## config.mk

```make
export PLATFORM = ihp-sg13g2
export DESIGN_NAME = traffic_light_counter
export DESIGN_NICKNAME = d
export VERILOG_FILES = /design/src/rtl/traffic_light_counter.sv
export SDC_FILE = /design/constraint.sdc
export NUM_CORES = 1
export LEC_CHECK = 0
export BUFFER_PORTS_ARGS = -buffer_cell sg13g2_buf_4
export CORE_AREA = 24 24 87 90
export DETAILED_ROUTE_END_ITERATION = 10
export DIE_AREA = 0 0 111 114
export PLACE_DENSITY_LB_ADDON = 0.25
export SYNTH_ARGS = -nofsm -noshare
export SYNTH_HDL_FRONTEND = slang
export SYNTH_SLANG_ARGS = --single-unit
```

## constraint.sdc

```tcl
create_clock -name clk -period 2.4 [get_ports clk]
set_clock_uncertainty 0.05 [all_clocks]
set_input_delay 0.12 -clock clk [delete_from_list [all_inputs] [get_ports clk]]
set_output_delay 0.12 -clock clk [all_outputs]
set_load 0.01 [all_outputs]
```

## src/rtl/traffic_light_counter.sv

```systemverilog
// Free-running 6-bit phase timer: counts up to a selectable terminal value,
// flags it, and wraps to zero on the following edge.
module traffic_light_counter #(
  parameter int unsigned LIMIT_LONG  = 29,
  parameter int unsigned LIMIT_SHORT = 4
) (
  input  logic       clk,
  input  logic       reset,
  input  logic       sel_compare,
  output logic [5:0] cnt,
  output logic       over_flag
);

  localparam logic [5:0] LIMIT_LONG_C  = LIMIT_LONG[5:0];
  localparam logic [5:0] LIMIT_SHORT_C = LIMIT_SHORT[5:0];

  // Power-up value lets the timer run correctly even if reset is never asserted.
  logic [5:0] cnt_r = 6'd0;
  logic [5:0] limit_s;
  logic       over_s;

  // Active limit and terminal-count detect; >= makes a lowered limit end the phase at once.
  always_comb begin
    limit_s = LIMIT_LONG_C;
    if (sel_compare == 1'b1) begin
      limit_s = LIMIT_SHORT_C;
    end else begin
      limit_s = LIMIT_LONG_C;
    end
    over_s = (cnt_r >= limit_s);
  end

  // Counter update: reset wins over wrap, wrap wins over increment.
  always_ff @(posedge clk) begin
    if (reset == 1'b1) begin
      cnt_r <= 6'd0;
    end else if (over_s == 1'b1) begin
      cnt_r <= 6'd0;
    end else begin
      cnt_r <= cnt_r + 6'd1;
    end
  end

  assign cnt       = cnt_r;
  assign over_flag = over_s;

endmodule

```

==> metrics.txt, run 1 <==
outcome=finished clean; Synth warnings=1; Slew HR=89.3%; Metal3 Routed Length=729 um; die area=12,700 um^2; die width=111 um; Inserted Diodes=0; synth-to-layout area growth=33.6%; CTS clk-pin slew, worst paths=0.04 ns; Buffers on Ports=9; CTS resizes=0; PwrDens=243 nW/um^2; CP max FO=8; Leak Pwr=187 nW; layout cell share with drive strength beyond 1=27.1%; htree depth=1; Slew @ Worst Pin=0.268 ns; max-fanout violation count=0; routed wl Metal4=8 um; routed length on Metal2=507 um; routed len/inst=21.1 um; hold_buf cts=0; Synth cell types=21; FF-to-FF Start=cnt[3]; Avg Inst Size Synth=15.5 um^2; DIE HEIGHT=114 um; CTS Buf Count=3; placed inst area=802 um^2; reg2reg path depth=3; Max Cap Viol=0; # Taps=0; Top Layer Used=Metal4; reg-to-reg slack, setup=1.53 ns; Final Power=0.202 mW; 1st-pass router iterations=3; hold crit path type=in2reg; via count=312; initial antenna violation count=0; Syn Inst Count=40; unrepaired setup endpoints after global routing=no; worst vdd rail ir drop=1.20 mV; CTS tree=done; Detailed Route Iter0 Violations=56; first-pass GRT wire length=2.10 mm; Starting Density=16.3%; setup bufs post-CTS=0; crit path time final=1.04 ns; clk buf depth=2; Sink Count=6; Hold Crit Start=reset; # fillers=283; WS Path Type=reg2out; Final #Nets=64; final core occ=21.8%; Hold Path End=cnt[2]; Via density=5.29; Final Setup Violations=0; type of destination of the critical path=output pin; Worst Path Arrival=0.87 ns; vias in the first global route=345; Seq cells post-synth=6; root buffer cell=buf_2; drt total wl=1.25 mm; sequential fraction of the synthesis area=47.4%; Placer Congestion=0.490; DRC=0; Setup TNS Final=0 ns; global-route usage over all layers=1.64%; Fmax=0.964 GHz; Mapped Area=621 um^2; Hold Vio Cnt, Final=0; max reg flops=6; end of the worst register-to-register path=cnt[1]; Worst setup SP type=flop; largest net degree at the start of global routing=9; antenna-violating nets left=0; I/O Pins=10; hold path cells=4; Final Cycle Share=43.2%; Clock Latency Late Sink=0.15 ns; fin area=829 um^2; Slew Viols, Final=0; worst setup path startpoint=cnt[3]; Cell Rows=16; Final HPWL DP=1.00 mm; Crit path required time=2.23 ns; Core Area=3800 um^2; Overflow after GRT=0
cell usage in the layout (no fill, tap or decap):
master    instances
a22oi_1           1
inv_8             1
nor3_1            4
nor4_2            1
nor2b_1           1
and2_1            1
dfrbpq_1          6
tielo             1
nand4_1           1
buf_2             3
buf_4             9
o21ai_1           4
inv_1             3
buf_1             2
nand2b_1          1
nand2_2           1
nor3_2            1
nand2_1           1
a21o_1            1
nand3_1           1
a21oi_1           4
nand3b_1          1
tiehi             6
nor2_1            4
cell type report:
type                       count  area (um^2)  share of cell area (%)
sequential                     6          294                    35.4
clock buffer                   3         27.2                    3.28
timing repair buffer          11          145                    17.5
tie                            7         50.8                    6.13
multi-input combinational     28          278                    33.5
inverter                       4         34.5                    4.16
worst max-delay path by stage:
stage | to | slack [ns] | cells after the start
3_3_place_gp | cnt[1] | 1.51 | 3
4_1_cts | over_flag | 1.35 | 4
2_1_floorplan | cnt[1] | 1.61 | 3
6_report | over_flag | 1.36 | 4
5_1_grt | over_flag | 1.29 | 4
3_5_place_dp | over_flag | 1.53 | 4
where the power goes:
part / switching, mW / internal (mW)
registers: 0.00193 / 0.137
clock network: 0.0243 / 0.0246
logic: 0.00662 / 0.00714
total: 0.0329 / 0.169
kinds of logic after synthesis:
| logic type | after synthesis | synth area share [%] |
|---|---|---|
| flops | 6 | 47.4 |
| simple gates | 18 | 29.2 |
| buf+inv | 4 | 5.56 |
| other cells | 2 | 2.34 |
| compound gates | 10 | 15.5 |
Yosys cell counts (all sizes together):
cell	number	share of area, %
nand4	1	1.8
a22oi	1	1.7
nor3	5	8.5
inv	4	5.6
nand3b	1	2.0
nand2	2	2.9
nand2b	1	1.5
o21ai	4	5.8
nand3	1	1.5
a21oi	4	5.8
a21o	1	2.0
dfrbpq	6	47
nor2	4	4.7
tiehi	1	1.2
nor4	1	3.5
nor2b	1	1.5
and2	1	1.5
tielo	1	1.2
routing by layer:
layer   global-route usage, %  up-vias
Metal5                      0        -
Metal4                      0        0
Metal3                   3.32        4
Metal2                   3.20      135
Metal1                      -      173
through the flow:
step	std cells	hold WS (ns)	setup WS, ns
final	59	0.220	1.36
after global placement	56	0.285	1.51
after detailed placement	56	0.275	1.53
after CTS	59	0.228	1.35
after floorplan	45	0.250	1.61
after global routing	59	0.235	1.29
worst max-delay path, stage by stage (launching register included):
cell      delay, ns
dfrbpq_1       0.28
nand2_2        0.12
o21ai_1        0.11
a21o_1         0.12
buf_4          0.09
Note: power is estimated with default switching activity, not from simulation.
==> run 2, diff against run 1 <==
==> constraint.sdc (replaced) <==
create_clock -name clk -period 1 [get_ports clk]
set_clock_uncertainty 0.05 [all_clocks]
set_input_delay 0.05 -clock clk [delete_from_list [all_inputs] [get_ports clk]]
set_output_delay 0.05 -clock clk [all_outputs]
set_load 0.01 [all_outputs]
==> run 2 against run 1 <==
Non-clock buffer count grew 1. Design area rose by 2.0%. Clock power is 130% higher. Critical path type unchanged.
==> metrics.txt, run 2 (synthesis results as in run 1) <==
Hold Vio Cnt, Final=0 (unchanged); Core Area=3800 um^2 (unchanged); hold crit path type=in2reg; hold_buf cts=0 (unchanged); CP max stage delay=0.24 ns (-0.04 ns); Placer Congestion=0.483 (-1.5%); Final HPWL DP=995 um (-0.73%); root buffer cell=buf_2; initial antenna violation count=0 (unchanged); vias in the first global route=311 (-9.9%); antenna-violating nets left=0 (unchanged); synth-to-layout area growth=36.3%; PwrDens=571 nW/um^2 (+130%); Worst path depth=4 (unchanged); crit path cell chain=nand2_2, o21ai_1, a21o_1, buf_4; WP buf/inv=1 (unchanged); max-fanout violation count=0 (unchanged); Worst setup SP type=flop; Max Cap Viol=0 (unchanged); Final Cycle Share=89.8%; crit path time final=0.898 ns; Leak Pwr=186 nW (-0.19%); unrepaired setup endpoints after global routing=no; 1st-pass router iterations=2 (-1); Slew @ Worst Pin=0.251 ns (-0.0167 ns); Slowest cell on crit path=dfrbpq_2; CTS resizes=0 (unchanged); Comb pwr share=7.1% (+0.3 points); Setup TNS Final=0 ns (unchanged); Hold Crit Start=reset; sequential share of power=69.3% (+0.4 points); outcome=finished clean; Fmax=1.11 GHz; Detailed Route Iter0 Violations=53 (-5.4%); routed len/inst=20.0 um (-5.1%); Metal3 Routed Length=646 um (-11%); Inserted Diodes=0 (unchanged); Sink Count=6 (unchanged); Sw Pwr=0.0759 mW (+130%); Overflow after GRT=0 (unchanged); PnR worst setup slack=0.102 ns (-1.26 ns); Final Setup Violations=0 (unchanged); CTS clk-pin slew, worst paths=0.04 ns (about the same); via count=298 (-4.5%); FF-to-FF Start=cnt[1]; DRC=0 (unchanged); drt total wl=1.20 mm (-3.5%); final cell count without fillers=60 (+1.7%); DP Worst Slack=0.154 ns (-1.38 ns); Buffers on Ports=9 (unchanged); dpl cells=57 (+1.8%); setup bufs post-CTS=0 (unchanged); Crit path required time=0.90 ns (-1.33 ns); htree depth=1 (unchanged); fin area=846 um^2 (+2.0%); most common cell after layout, fill and taps aside=buf_4; first-pass GRT wire length=1.90 mm (-9.3%); I/O Pins=10 (unchanged); CP max FO=8 (unchanged); layout cell share with drive strength beyond 1=33.3% (+6.2 points); Slew HR=90.0% (+0.67 points); switching share of power=15.7% (-0.57 points); Clock Latency Late Sink=0.14 ns (about the same); CTS Buf Count=3 (unchanged); die width=111 um (unchanged); Int Pwr=0.406 mW (+140%); Worst Path Arrival=0.80 ns (-0.07 ns); WS Path Type=reg2out; DIE HEIGHT=114 um (unchanged); most frequent cells in the layout=buf_4, tiehi; max reg flops=6 (unchanged); Via density=4.97 (-6.1%); worst vdd rail ir drop=2.39 mV (+99%); # Taps=0 (unchanged); Cell Rows=16 (unchanged); Largest delay share family, worst path=flip-flops; largest net degree at the start of global routing=9 (unchanged); routed wl Metal4=21 um (+160%); reg2reg path depth=3 (unchanged); Starting Density=16.3% (unchanged); reg-to-reg slack, setup=0.18 ns (-1.35 ns); die area=12,700 um^2 (unchanged); CTS tree=done; Clock Power Share=23.6% (-0.7 points); type of destination of the critical path=output pin; Final #Nets=65 (+1.6%); worst setup path startpoint=cnt[3]; crit path capture=over_flag; Slew Viols, Final=0 (unchanged); end of the worst register-to-register path=cnt[4]; clk buf depth=2 (unchanged); routed length on Metal2=533 um (+5.1%); global-route usage over all layers=1.56% (-0.082 points); placed inst area=811 um^2 (+1.1%)
[run 2: cell count changes in the layout (fill, tap and decap cells not counted), sizes merged]
cell	before	now
buf	14	15
[run 2: area by class of cell]
class / count / area (um^2)
Clock buffer: 3 / 27.2
Fill cell: 285 / 2960
Inverter: 4 / 34.5
Multi-Input combinational cell: 28 / 281
Sequential cell: 6 / 298
Tie cell: 7 / 50.8
Timing Repair Buffer: 12 / 154
[run 2: routing by layer]
| metal | part of all wire, % | vias to the layer above | global-route usage (%) |
|---|---|---|---|
| Metal1 | - | 177 | - |
| Metal4 | 1.7 | 0 | 0 |
| Metal2 | 44 | 119 | 3.24 |
| Metal3 | 54 | 2 | 3.01 |
| Metal5 | 0 | - | 0 |
[run 2: through the flow]
| step | hold slack [ns] | total power [mW] | utilization [%] |
|---|---|---|---|
| 4_1_cts | 0.156 | 0.489 | 22.0 |
| 6_report | 0.150 | 0.482 | 22.2 |
| 5_1_grt | 0.170 | 0.505 | 22.2 |
| 3_3_place_gp | 0.258 | 0.372 | 21.3 |
| 2_1_floorplan | 0.180 | 0.352 | - |
| 3_5_place_dp | 0.264 | 0.372 | 21.3 |
[run 2: worst register-to-register path, delay by kind of cell (launching register included)]
family           cells  stage delay, ns
AND/OR/NAND/NOR      2            0.30
flip-flops           1            0.24
AO/OA/AOI/OAI        1            0.10
[run 2: how the worst min path moves through the flow]
stage | depth (start not counted) | endpoint
after CTS | 4 | cnt[2]
after floorplan | 0 | cnt[5]
final | 4 | cnt[2]
after global placement | 1 | cnt[5]
after detailed placement | 1 | cnt[5]
after global routing | 4 | cnt[4]
[run 2: power groups by stage]
stage / Sequential (mW) / Clock [mW] / Combinational, mW
finish: 0.334 / 0.114 / 0.0343
global route: 0.335 / 0.132 / 0.0384
CTS: 0.333 / 0.121 / 0.0346
detailed placement: 0.337 / 0 / 0.0345
global placement: 0.338 / 0 / 0.0346
floorplan: 0.338 / 0 / 0.0143
==> run 3, diff against run 2 <==
--- a/config.mk
+++ b/config.mk
@@ -9,7 +9,8 @@
 export CORE_AREA = 24 24 87 90
 export DETAILED_ROUTE_END_ITERATION = 10
 export DIE_AREA = 0 0 111 114
-export PLACE_DENSITY_LB_ADDON = 0.25
+export GPL_ROUTABILITY_DRIVEN = 0
+export PLACE_DENSITY = 0.3
 export SYNTH_ARGS = -nofsm -noshare
 export SYNTH_HDL_FRONTEND = slang
 export SYNTH_SLANG_ARGS = --single-unit
==> run 3 against run 2 <==
Wire length is 20% higher. Count of clock-buffer cells in the layout unchanged. Non-clock buffer count rose by 3. Via count grew 8.7%. Sequential cell count stayed put. Largest cell class unchanged.
==> metrics.txt, run 3 (synthesis results as in run 1) <==
Overflow after GRT=0 (unchanged); hold_buf cts=0 (unchanged); drt total wl=1.44 mm (+20%); DIE HEIGHT=114 um (unchanged); crit path cell chain=nor2_1, o21ai_1, a21o_1, buf_4; Slew @ Worst Pin=0.275 ns (+0.0231 ns); htree depth=1 (unchanged); Sink Count=6 (unchanged); Max Cap Viol=0 (unchanged); max reg flops=6 (unchanged); Core Area=3800 um^2 (unchanged); Cell Rows=16 (unchanged); worst vdd rail ir drop=2.28 mV (-4.3%); Final HPWL DP=1.16 mm (+16%); Final Cycle Share=93.2% (+3.4 points); largest net degree at the start of global routing=9 (unchanged); root buffer cell=buf_2; hold crit path type=in2reg; most frequent cells in the layout=buf_4, tiehi, buf_1; die width=111 um (unchanged); Inserted Diodes=0 (unchanged); Fmax=1.07 GHz (-3.7%); Hold Vio Cnt, Final=0 (unchanged); CTS tree=done; Clock Latency Late Sink=0.15 ns (about the same); max-fanout violation count=0 (unchanged); WS Path Type=reg2out; Crit path required time=0.90 ns (about the same); # Taps=0 (unchanged); Slew HR=89.0% (-0.92 points); PnR worst setup slack=0.0679 ns (-0.0344 ns); CTS Buf Count=3 (unchanged); Setup TNS Final=0 ns (unchanged); Final Power=0.485 mW (+0.61%); Slew Viols, Final=0 (unchanged); Final Setup Violations=0 (unchanged); DP Worst Slack=0.137 ns (-0.0162 ns); routed wl Metal4=0 um (-100%); outcome=finished clean; final core occ=22.7% (+0.48 points); unrepaired setup endpoints after global routing=no; global-route usage over all layers=1.78% (+0.22 points); Worst Path Arrival=0.83 ns (+0.03 ns); antenna-violating nets left=0 (unchanged); Via density=5.14 (+3.5%); Worst setup SP type=flop; CTS clk-pin slew, worst paths=0.04 ns (about the same); Slowest cell on crit path=dfrbpq_1; routed length on Metal2=719 um (+35%); DRC=0 (unchanged); first-pass GRT wire length=2.25 mm (+19%); synth-to-layout area growth=39.2%; via count=324 (+8.7%); 1st-pass router iterations=4 (+2); type of destination of the critical path=output pin; Final #Nets=68 (+4.6%); crit path time final=0.932 ns (+0.0344 ns); vias in the first global route=342 (+10%); I/O Pins=10 (unchanged); Detailed Route Iter0 Violations=19 (-64%); initial antenna violation count=0 (unchanged); CP max FO=6 (-2); PwrDens=562 nW/um^2 (-1.5%); Leak Pwr=185 nW (-0.92%); Buffers on Ports=9 (unchanged); most common cell after layout, fill and taps aside=buf_4; die area=12,700 um^2 (unchanged); Metal3 Routed Length=717 um (+11%); CP max stage delay=0.23 ns (about the same); layout cell share with drive strength beyond 1=30.2% (-3.2 points); Starting Density=16.3% (unchanged); clk buf depth=2 (unchanged); routed len/inst=22.8 um (+14%)
## run 3: cell count changes in the layout (fill, tap and decap cells not counted)
cell	previous run	this run
nor2_2	1	0
buf_1	2	5
nor2_1	3	4
## run 3: where the power goes
group          total, mW  switching [mW]  internal (mW)
logic             0.0348          0.0170         0.0178
clock network      0.117          0.0575         0.0590
registers          0.334         0.00455          0.329
## run 3: area by class of cell
class / instances / area (um^2)
Fill cell: 287 / 2940
Sequential cell: 6 / 298
Inverter: 4 / 34.5
Timing Repair Buffer: 15 / 176
Multi-Input combinational cell: 28 / 278
Tie cell: 7 / 50.8
Clock buffer: 3 / 27.2
## run 3: metrics by stage
stage	hold WS (ns)	area (um^2)	cells
final	0.156	864	63
after global routing	0.175	864	63
after CTS	0.161	840	60
after detailed placement	0.260	811	57
after global placement	0.264	811	57
after floorplan	0.180	657	45
## run 3: per-layer routing
| layer | vias up | part of all wire (%) | global-route usage (%) |
|---|---|---|---|
| Metal5 | - | 0 | 0 |
| Metal4 | 0 | 0 | 0 |
| Metal2 | 143 | 50 | 4.24 |
| Metal1 | 181 | - | - |
| Metal3 | 0 | 50 | 3.04 |
## run 3: path summary, 6_finish.rpt
| check | start | end | slack, ns | cells past startpoint |
|---|---|---|---|---|
| setup reg to reg | cnt[2] | cnt[1] | 0.14 | 4 |
| hold / removal | reset | cnt[4] | 0.16 | 4 |
| setup / recovery | cnt[0] | over_flag | 0.07 | 4 |
| hold reg to reg | cnt[0] | cnt[0] | 0.30 | 1 |
## run 3: repair_timing
item	CTS	global route
setup endpoints to repair	1	1
cloned	0	0
setup buffers	0	3
resized for setup	1	1
## run 3: critical path: cells and delay by family (launching register included)
family / cells / cell delay (ns)
simple gates: 1 / 0.17
buf+inv: 1 / 0.08
flops: 1 / 0.23
compound gates: 2 / 0.21
